--- src/rtl/core_ma_lsu_merge_read_data.sv ---
// Load-response merge: collects one or two aligned read beats, realigns misaligned loads,
// extends to the RISC-V load width and holds the result until the pipeline acknowledges it.
module core_ma_lsu_merge_read_data #(
    parameter bit ERR_STICKY = 1'b0
) (
    input  logic        clk,
    input  logic        rest,
    input  logic [31:0] mem_addr,
    input  logic        mem_read,
    input  logic [2:0]  mem_op_type,
    input  logic [2:0]  mem_op_data_len,
    input  logic [31:0] avl_m0_read_data,
    input  logic        avl_m0_read_data_valid,
    input  logic        load_ack,
    output logic [31:0] load_data,
    output logic        load_data_valid,
    output logic        load_busy,
    output logic        load_err
);

    typedef enum logic [1:0] {IDLE, WAIT_W0, WAIT_W1, DONE} state_t;

    state_t      state, state_nxt;
    logic [1:0]  off_q;
    logic [2:0]  len_q;
    logic        uns_q, two_q;
    logic [31:0] w0_q;

    logic        start, orphan, err_ev, len_ok, two_nxt;
    logic [2:0]  len_eff;
    logic [31:0] mw0, mw1, sh, merged;
    logic [63:0] cat;

    // Only the byte offset and the unsigned bit of funct3 matter here.
    logic unused_bits;
    assign unused_bits = ^{mem_addr[31:2], mem_op_type[1:0]};

    assign start   = (state == IDLE) && mem_read;
    assign orphan  = avl_m0_read_data_valid && ((state == IDLE) || (state == DONE));
    assign len_ok  = (mem_op_data_len == 3'd1) || (mem_op_data_len == 3'd2) ||
                     (mem_op_data_len == 3'd4);
    assign len_eff = len_ok ? mem_op_data_len : 3'd4;
    assign err_ev  = (start && !len_ok) || orphan;
    assign two_nxt = ({1'b0, mem_addr[1:0]} + len_eff) > 3'd4;

    always_comb begin
        state_nxt = state;
        case (state)
            IDLE:    if (start) state_nxt = WAIT_W0;
            WAIT_W0: if (avl_m0_read_data_valid) state_nxt = two_q ? WAIT_W1 : DONE;
            WAIT_W1: if (avl_m0_read_data_valid) state_nxt = DONE;
            DONE:    if (load_ack) state_nxt = IDLE;
            default: state_nxt = IDLE;
        endcase
    end

    // The final beat is merged straight off the bus so the result registers on that edge.
    always_comb begin
        mw0 = (state == WAIT_W0) ? avl_m0_read_data : w0_q;
        mw1 = (state == WAIT_W1) ? avl_m0_read_data : 32'd0;
        cat = {mw1, mw0};
        sh  = 32'(cat >> {off_q, 3'b000});
        case (len_q)
            3'd1:    merged = uns_q ? {24'd0, sh[7:0]}  : {{24{sh[7]}}, sh[7:0]};
            3'd2:    merged = uns_q ? {16'd0, sh[15:0]} : {{16{sh[15]}}, sh[15:0]};
            default: merged = sh;
        endcase
    end

    always_ff @(posedge clk or negedge rest) begin
        if (!rest) begin
            state           <= IDLE;
            off_q           <= 2'd0;
            len_q           <= 3'd0;
            uns_q           <= 1'b0;
            two_q           <= 1'b0;
            w0_q            <= 32'd0;
            load_data       <= 32'd0;
            load_data_valid <= 1'b0;
            load_busy       <= 1'b0;
            load_err        <= 1'b0;
        end else begin
            state     <= state_nxt;
            load_busy <= (state_nxt != IDLE);
            load_err  <= ERR_STICKY ? (load_err | err_ev) : err_ev;
            if (start) begin
                off_q <= mem_addr[1:0];
                len_q <= len_eff;
                uns_q <= mem_op_type[2];
                two_q <= two_nxt;
            end
            if ((state == WAIT_W0) && avl_m0_read_data_valid)
                w0_q <= avl_m0_read_data;
            if ((state != DONE) && (state_nxt == DONE)) begin
                load_data       <= merged;
                load_data_valid <= 1'b1;
            end else if ((state == DONE) && load_ack) begin
                load_data_valid <= 1'b0;
            end
        end
    end

endmodule

--- config.mk ---
export PLATFORM = asap7
export DESIGN_NAME = core_ma_lsu_merge_read_data
export DESIGN_NICKNAME = d
export VERILOG_FILES = /design/src/rtl/core_ma_lsu_merge_read_data.sv
export SDC_FILE = /design/constraint.sdc
export NUM_CORES = 1
export LEC_CHECK = 0
export BUFFER_PORTS_ARGS = -buffer_cell BUFx2_ASAP7_75t_R
export CAP_MARGIN = 20
export CORE_ASPECT_RATIO = 1.75
export CORE_MARGIN = 2.5
export CORE_UTILIZATION = 55
export CORNER = WC
export CTS_CLUSTER_DIAMETER = 8
export DETAILED_ROUTE_END_ITERATION = 12
export PLACE_DENSITY = 0.87
export SLEW_MARGIN = 40
export SYNTH_ARGS = -nofsm -noshare
export SYNTH_HDL_FRONTEND = slang
export SYNTH_SLANG_ARGS = --single-unit
--- constraint.sdc ---
# times in ps, capacitances in fF
create_clock -name clk -period 1240 [get_ports clk]
set_input_delay 248 -clock clk [delete_from_list [all_inputs] [get_ports clk]]
set_output_delay 248 -clock clk [all_outputs]
set_load 3 [all_outputs]
==> flow_summary_export.csv, run 1 <==
group,metric,value,unit
run_status,status,"finished clean",
routing,vias,6422,
clock_network,htree_num_levels,3,
synth,ys_seq_area_frac,0.3557,
die,rows,58,
layout,final_common_cell,"AO21x1",
die,core,142.9,um2
layout,finalNonFillerCells,861,
critical_path,cp_slowest_stage_delay,152,ps
synth,yosys_warnings,1,
synth,synth.avg_cell_area,0.1321,um2
routing,drt-pass1-iter-count,6,
synth,syn_area,80.99,um2
timing,min_period,587.5,ps
layout,area_growth_syn_to_layout,14.60,%
critical_path,start_kind,"flop",
layout,num-nets-final,815,
clock_network,cts_tree,"built",
timing,worst_slew_pin_slew,188.8,ps
timing,report.final.hold_viol_count,0,
critical_path,crit_fanout,24,
synth,synthArstFlopShare,1.000,
die,die_w,14.17,um
synth,synth_seq_cells,76,
pwr,p_leak,828.4,nW
timing,setup_tns,0,ps
critical_path,path_buf_inv,2,
routing,drcViolationCount,0,
timing,final.setup.worst_slack,652.5,ps
clock_network,clkLatencyLatePin,94,ps
clock_network,clk_pin_slew,39,ps
layout,drive_gt1_frac,0.3181,
layout,layout_common_cells,"90 x AO21x1, 78 x BUFx2, 76 x INVx1, 76 x DFFASRHQNx1, 76 x TIEHIx1",
critical_path,crit_family,"buffers and inverters",
timing,min_period_over_period,0.4738,
placement,pre_cts_slack,550.0,ps
critical_path,arrival,652,ps
die,start_util,0.5667,
placement,dpl.cell_count,835,
clock_network,cts_setup_buffers,0,
critical_path,crit_type,"reg2reg",
clock_network,cts_buffers,9,
synth,yosysTopAreaCellShare,0.3557,
synth,yosysUniqueCellTypes,34,
min_path,hold_path.class,"reg2reg",
placement,routabilityCongestion,0.6362,
clock_network,clockBufferDepth,2,
clock_network,cts.sinks,76,
timing,holdWs,85.77,ps
timing,setup_viol,0,
die,io_pins,110,
clock_network,post_cts_resized,0,
synth,ys.flop_type,"DFFASRHQNx1",
layout,finalInstanceArea,92.82,um2
timing,fin_skew,7.044,ps
global_route,overflow,0,
synth,synth_top_area_cell,"DFFASRHQNx1",
timing,fmax,1.702,GHz
placement,dpl_cell_area,89.10,um2
routing,ant_nets,0,
routing,drt_iter0_markers,247,
placement,numPortBuffers,77,
critical_path,crit_slowest_cell,"DFFASRHQNx1",
layout,antenna_cells,0,
die,die_h,21.05,um
run,drv_cap,0,
global_route,grt_first_pass_wirelength,3.060,mm
die,die_area,298.4,um2
synth,syn_inst,613,
clock_network,ctsHoldBuffers,0,
synth,yosys-top-cells-area,"DFFASRHQNx1 36%, AO21x1 9.8%, OA31x2 8.9%",
critical_path,cp_cell_sequence,"INVx1 > AND5x1 > AO32x1 > BUFx2 > OA31x2",
pwr,peakVddDrop,1442,uV
clock_network,cts-root-buf,"BUFx4",
placement,hpwl,1.508,mm
routing,wirelength,2.053,mm
timing,drv_slew,0,
critical_path,cp_data_required_time,1305,ps
critical_path,crit_path_end_kind,"flop",
timing,relSlewSlack,0.4100,
routing,viasPerCell,7.459,
global_route,first_global_vias,5849,
routing,routedWlPerCell,2.384,um
pwr,total_power,0.4411,mW
pwr,powerDensity,4752,nW/um2
global_route,grt_max_degree,70,
global_route,track_usage,0.08061,
timing,rsz0062_at_grt,"false",
layout,fin_util,0.6495,
## cells by family (layout without fill, tap and decap cells)
family                    count (synthesis)  in the layout  synth area share
and+or+nand+nor                         203            203            0.2257
AOI/OAI and AO/OA                       194            194            0.3021
buffers and inverters                   137            194            0.1120
DFF                                      76             76            0.3557
xor gates and xnor gates                  2              2          0.003960
other                                     1             76         0.0005401
## cell type report
class | instances | area, um2
fill | 739 | 50.10
multi-input combinational | 399 | 43.08
sequential | 76 | 28.81
timing repair buffer | 99 | 9.069
inverter | 79 | 3.543
tap | 116 | 3.383
tie | 76 | 3.324
clock buffer | 11 | 1.166
clock inverter | 5 | 0.4374
## power breakdown
group | leakage (nW) | internal [mW] | switching, mW
combinational | 618 | 0.140 | 0.145
clock | 26.2 | 0.0146 | 0.0210
sequential | 184 | 0.0994 | 0.0205
total | 828 | 0.254 | 0.187
## metal layers
layer	global-route usage	wire length (um)
M7	0.005143	14
M6	0	0
M5	0.03452	135
M4	0.02603	265
M3	0.1772	1075
M2	0.1489	561
## registers in the layout (all words and copies together) (netlist names)
register and flops:
load_data 32, w0_q 32, len_q 3, off_q 2, state 2, load_busy 1, load_data_valid 1, load_err 1
two_q 1, uns_q 1
## final timing paths
kind / from / endpoint / slack (ps) / cells after the start
max in group asynchronous: rest / w0_q[2] / 922 / 3
setup reg to reg: off_q[1] / load_data[9] / 652 / 5
setup / recovery: off_q[1] / load_data[9] / 652 / 5
hold reg to reg: load_data_valid / load_data_valid / 86 / 1
hold / removal: load_data_valid / load_data_valid / 86 / 1
min in group asynchronous: rest / w0_q[20] / 138 / 1
## cells in the mapped netlist (10+ instances only)
library cell  instances
AO21x1               91
DFFASRHQNx1          76
INVx1                76
AND3x1               53
AND2x2               48
NAND2x1              43
OR3x1                36
BUFx2                34
OA31x2               33
AO221x1              16
OA211x2              15
OA21x2               14
BUFx3                13
AND4x1               11
AO32x1               10
(Power assumes the default switching activity.)
==> run 2: changes to the inputs <==
--- a/config.mk
+++ b/config.mk
@@ -9,11 +9,11 @@
 export CAP_MARGIN = 20
 export CORE_ASPECT_RATIO = 1.75
 export CORE_MARGIN = 2.5
-export CORE_UTILIZATION = 55
+export CORE_UTILIZATION = 52
 export CORNER = WC
 export CTS_CLUSTER_DIAMETER = 8
 export DETAILED_ROUTE_END_ITERATION = 12
-export PLACE_DENSITY = 0.87
+export PLACE_DENSITY = 0.86
 export SLEW_MARGIN = 40
 export SYNTH_ARGS = -nofsm -noshare
 export SYNTH_HDL_FRONTEND = slang
==> constraint.sdc (replaced) <==
# times in ps, capacitances in fF
create_clock -name clk -period 530 [get_ports clk]
set_input_delay 106 -clock clk [delete_from_list [all_inputs] [get_ports clk]]
set_output_delay 106 -clock clk [all_outputs]
set_load 3 [all_outputs]
==> flow_summary_export.csv, run 2 (synthesis results as in run 1) <==
group,metric,value,unit
timing,min_period_over_period,0.9766,
routing,ant_nets,0,
critical_path,arrival,584,ps
routing,vias,6366,
timing,setup_tns,0,ps
layout,finalInstanceArea,92.41,um2
pwr,total_power,1.013,mW
critical_path,crit_path_end_kind,"flop",
clock_network,cts_setup_buffers,0,
die,die_area,310.5,um2
clock_network,clockBufferDepth,2,
layout,fillers,772,
critical_path,start_kind,"flop",
timing,min_period,517.6,ps
critical_path,cp_slowest_stage_delay,98,ps
clock_network,htree_num_levels,3,
pwr,powerDensity,10960,nW/um2
critical_path,crit_slowest_cell,"DFFASRHQNx1",
die,core,152.2,um2
placement,numPortBuffers,77,
die,rows,60,
critical_path,crit_fanout,24,
min_path,hold_path.class,"in2async",
placement,routabilityCongestion,0.6577,
die,die_h,21.51,um
timing,relSlewSlack,0.4460,
critical_path,crit_type,"reg2reg",
critical_path,cp_cell_sequence,"BUFx3 > AND2x2 > AO21x1 > AO32x1 > BUFx3 > OA31x2",
global_route,grt_max_degree,48,
layout,area_growth_syn_to_layout,14.10,%
die,die_w,14.43,um
layout,top_regs,"load_data x32, w0_q x32, len_q x3",
clock_network,cts_buffers,9,
timing,drv_slew,0,
routing,drt_iter0_markers,234,
layout,antenna_cells,0,
global_route,grt_first_pass_wirelength,3.121,mm
routing,wirelength,2.046,mm
timing,fmax,1.932,GHz
clock_network,clk_pin_slew,37,ps
layout,multi_input_area,43.08,um2
pwr,peakVddDrop,3734,uV
global_route,track_usage,0.07703,
placement,dpl_cell_area,89.91,um2
layout,layout_common_cells,"90 x AO21x1, 82 x BUFx2, 76 x INVx1, 76 x DFFASRHQNx1, 76 x TIEHIx1",
placement,hpwl,1.553,mm
die,start_util,0.5321,
critical_path,crit_top_cell,"BUFx3",
layout,final_common_cell,"AO21x1",
layout,layout.area.seq,28.81,um2
run,drv_cap,0,
global_route,overflow,0,
timing,worst_slew_pin_slew,177.3,ps
routing,viasPerCell,7.334,
clock_network,clkLatencyLatePin,96,ps
run_status,status,"finished clean",
routing,drt-pass1-iter-count,4,
critical_path,cp_data_required_time,596,ps
clock_network,cts.sinks,76,
layout,num-nets-final,818,
timing,report.final.hold_viol_count,0,
timing,rsz0062_at_grt,"false",
die,io_pins,110,
clock_network,post_cts_resized,0,
timing,fin_skew,7.856,ps
clock_network,cts-root-buf,"BUFx4",
layout,drive_gt1_frac,0.3209,
pwr,p_leak,812.2,nW
clock_network,ctsHoldBuffers,0,
timing,setup_viol,0,
clock_network,cts_tree,"built",
global_route,first_global_vias,5920,
routing,drcViolationCount,0,
routing,routedWlPerCell,2.357,um
[run 2: cell types whose count changed in the layout (fill, tap and decap cells not counted), sizes merged]
cell  before  now
BUF      110  114
INV       84   83
[run 2: final timing paths]
check / from / end / slack (ps) / cells after the start
max: state[1] / load_data[24] / 12 / 6
min in group clk: mem_op_type[2] / uns_q / 35 / 2
max reg2reg: state[1] / load_data[24] / 12 / 6
min reg2reg: load_data_valid / load_data_valid / 86 / 1
max in group asynchronous: rest / len_q[1] / 333 / 4
min: rest / load_data[8] / 9 / 1
[run 2: critical path: cells and delay by family, from the launching register on]
family,cells,cell delay (ps)
compound gates,3,164
flops,1,98
buf+inv,2,140
simple gates,1,72
[run 2: metrics by stage]
step	instances	utilization	hold slack (ps)	setup slack, ps
detailed placement	848	0.5907	84.72	28.27
global placement	848	0.5906	84.60	37.83
global route	868	0.6071	4.846	8.206
finish	868	0.6071	9.400	12.43
CTS	864	0.6021	34.66	23.72
floorplan	688	-	77.75	95.86
[run 2: report_power, final]
part           switching, mW  internal (mW)  leakage (nW)  total (mW)
clock                 0.0485         0.0389          29.1      0.0874
combinational          0.339          0.309           599       0.649
sequential            0.0443          0.232           184       0.277
total                  0.432          0.580           812        1.01
[run 2: layer usage]
metal  GRT usage  wire, um  up-vias
M2        0.1397       570     3408
M4       0.03071       251       95
M5       0.03867       157        0
M6             0         0        0
M7             0         0        -
M3        0.1662      1066      536
M1             -         -     2327
[run 2: final cells by class]
cell class              instances  area share
clock inverters                 4    0.004260
inverters                      79     0.03818
tie cells                      76     0.03597
clock buffers                  12     0.01452
well taps                     120     0.03787
multi-input cells             399      0.4662
flip-flops and latches         76      0.3118
repair buffers                102     0.09120
==> run 3: changes to the inputs <==
--- a/config.mk
+++ b/config.mk
@@ -5,6 +5,7 @@
 export SDC_FILE = /design/constraint.sdc
 export NUM_CORES = 1
 export LEC_CHECK = 0
+export ABC_AREA = 1
 export BUFFER_PORTS_ARGS = -buffer_cell BUFx2_ASAP7_75t_R
 export CAP_MARGIN = 20
 export CORE_ASPECT_RATIO = 1.75
@@ -13,7 +14,7 @@
 export CORNER = WC
 export CTS_CLUSTER_DIAMETER = 8
 export DETAILED_ROUTE_END_ITERATION = 12
-export PLACE_DENSITY = 0.86
+export PLACE_DENSITY = 0.79
 export SLEW_MARGIN = 40
 export SYNTH_ARGS = -nofsm -noshare
 export SYNTH_HDL_FRONTEND = slang
==> flow_summary_export.csv, run 3 <==
group,metric,value,unit
clock_network,ctsHoldBuffers,0,
synth,yosys-top-cells-area,"DFFASRHQNx1 35%, OAI21x1 12%, AOI21x1 11%",
critical_path,start_kind,"flop",
pwr,powerDensity,11860,nW/um2
critical_path,arrival,542,ps
synth,synth_comb_area_leader,"compound AO/OA/AOI/OAI gates",
min_path,hold_path.class,"in2async",
routing,vias,5843,
clock_network,clockBufferDepth,2,
layout,layout_common_cells,"87 x OAI21x1, 85 x BUFx2, 80 x AOI21x1",
synth,ys.flop_type,"DFFASRHQNx1",
timing,rsz0062_at_grt,"false",
timing,setup_tns,0,ps
placement,routabilityCongestion,0.5771,
global_route,track_usage,0.07112,
layout,num-nets-final,862,
routing,ant_nets,0,
synth,synth_most_common_cell,"OAI21x1",
placement,numPortBuffers,77,
layout,area_growth_syn_to_layout,16.82,%
critical_path,crit_type,"reg2reg",
layout,multi_input_area,45.37,um2
clock_network,cts_buffers,9,
critical_path,crit_fanout,11,
synth,synthArstFlopShare,1.000,
run,drv_cap,0,
clock_network,clkLatencyLatePin,93,ps
global_route,grt_first_pass_wirelength,2.904,mm
pwr,peakVddDrop,4023,uV
synth,synthAdderAreaFrac,0,
synth,syn_inst,644,
timing,report.final.hold_viol_count,0,
synth,yosys_warnings,1,
critical_path,worst-r2r-setup-slack,51,ps
timing,fin_skew,7.045,ps
synth,synth_compound_area_frac,0.3119,
timing,worst_slew_pin_slew,174.9,ps
routing,wl_m2,589,um
clock_network,cts-root-buf,"BUFx4",
run_status,status,"finished clean",
die,io_pins,110,
synth,synth_top_area_cell,"DFFASRHQNx1",
clock_network,post_cts_resized,0,
critical_path,r2r-start,"state[0]",
placement,dpl_cell_area,92.67,um2
routing,drt-pass1-iter-count,4,
routing,wl_m3,988,um
routing,drcViolationCount,0,
synth,syn_area,81.75,um2
layout,fillers,835,
synth,synthTopCellsByCount,"87 x OAI21x1, 80 x AOI21x1, 77 x INVx1",
critical_path,r2r-end,"load_data[14]",
layout,layout.area.seq,28.81,um2
die,start_util,0.5371,
die,rows,60,
die,die_h,21.59,um
clock_network,clk_pin_slew,40,ps
synth,synth_xor_area_frac,0.001962,
layout,drive_gt1_frac,0.2083,
routing,m4RoutedLength,161,um
clock_network,cts.sinks,76,
clock_network,cts_setup_buffers,0,
die,core,152.2,um2
global_route,overflow,0,
synth,yosys.area_share.simple,0.2411,
placement,hpwl,1.505,mm
layout,finalInstanceArea,95.50,um2
routing,drt_iter0_markers,124,
layout,top_regs,"load_data x32, w0_q x32, len_q x3",
synth,ys_seq_area_frac,0.3524,
timing,drv_slew,0,
synth,synth.avg_cell_area,0.1269,um2
pwr,p_leak,849.7,nW
layout,antenna_cells,0,
critical_path,crit_path_end_kind,"flop",
timing,min_period_over_period,0.9029,
die,die_w,14.48,um
clock_network,htree_num_levels,3,
timing,min_period,478.6,ps
synth,synth_seq_cells,76,
timing,setup_viol,0,
critical_path,worstRegToRegCells,9,
synth,yosysTopAreaCellShare,0.3524,
routing,routed.top_layer,"M5",
global_route,grt_max_degree,65,
timing,fmax,2.090,GHz
critical_path,cp_data_required_time,593,ps
synth,yosysUniqueCellTypes,27,
layout,final_common_cell,"OAI21x1",
routing,viasPerCell,6.407,
global_route,first_global_vias,5531,
routing,wirelength,1.840,mm
die,die_area,312.5,um2
clock_network,cts_tree,"built",
routing,routedWlPerCell,2.018,um
timing,relSlewSlack,0.4535,
## run 3: how the worst max path moves through the flow
stage,startpoint,cells after the start,end
floorplan,state[0],9,load_data[17]
global placement,state[0],9,load_data[10]
detailed placement,state[0],9,load_data[12]
CTS,state[0],9,load_data[12]
global route,state[0],9,load_data[12]
finish,state[0],9,load_data[14]
## run 3: worst max-delay path, cell delays in order, from the launching register on
cell	delay, ps
DFFASRHQNx1	118
INVx6	33
NAND2x2	36
INVx2	26
OAI21x1	17
OAI21x1	29
OAI21x1	37
BUFx2	62
AOI21x1	57
AOI21x1	30
## run 3: through the flow
step                hold WS [ps]  cells  power, mW    util  setup WS [ps]
floorplan                  77.75    719     0.9224       -          91.86
global placement           85.04    894      1.019  0.6087          69.64
detailed placement         85.18    894      1.033  0.6088          56.84
CTS                        37.40    910      1.129  0.6232          53.42
global route               35.11    912      1.181  0.6274          30.41
finish                     35.08    912      1.132  0.6274          51.44
## run 3: area by class of cell
| type | count | area share |
|---|---|---|
| multi-input combinational | 440 | 0.4751 |
| sequential | 76 | 0.3017 |
| timing repair buffer | 102 | 0.08947 |
| inverter | 82 | 0.03939 |
| tap | 120 | 0.03664 |
| tie | 76 | 0.03481 |
| clock buffer | 13 | 0.01786 |
| clock inverter | 3 | 0.005038 |
## run 3: cell families (layout without fill, tap and decap cells)
| kind of cell | Yosys count | in the layout |
|---|---|---|
| DFF | 76 | 76 |
| xor gates and xnor gates | 1 | 1 |
| and+or+nand+nor | 204 | 204 |
| AOI/OAI and AO/OA | 235 | 235 |
| other | 1 | 76 |
| buffers and inverters | 127 | 200 |
## run 3: report_power, final
part | leakage, nW | switching (mW) | internal (mW)
combinational | 632 | 0.462 | 0.287
clock | 35.2 | 0.0479 | 0.0498
sequential | 183 | 0.0474 | 0.237
## run 3: per-layer routing
metal / global-route usage / up-vias
M6: 0 / 0
M1: - / 2295
M3: 0.1577 / 301
M4: 0.02359 / 54
M2: 0.1352 / 3193
M7: 0 / -
M5: 0.02718 / 0
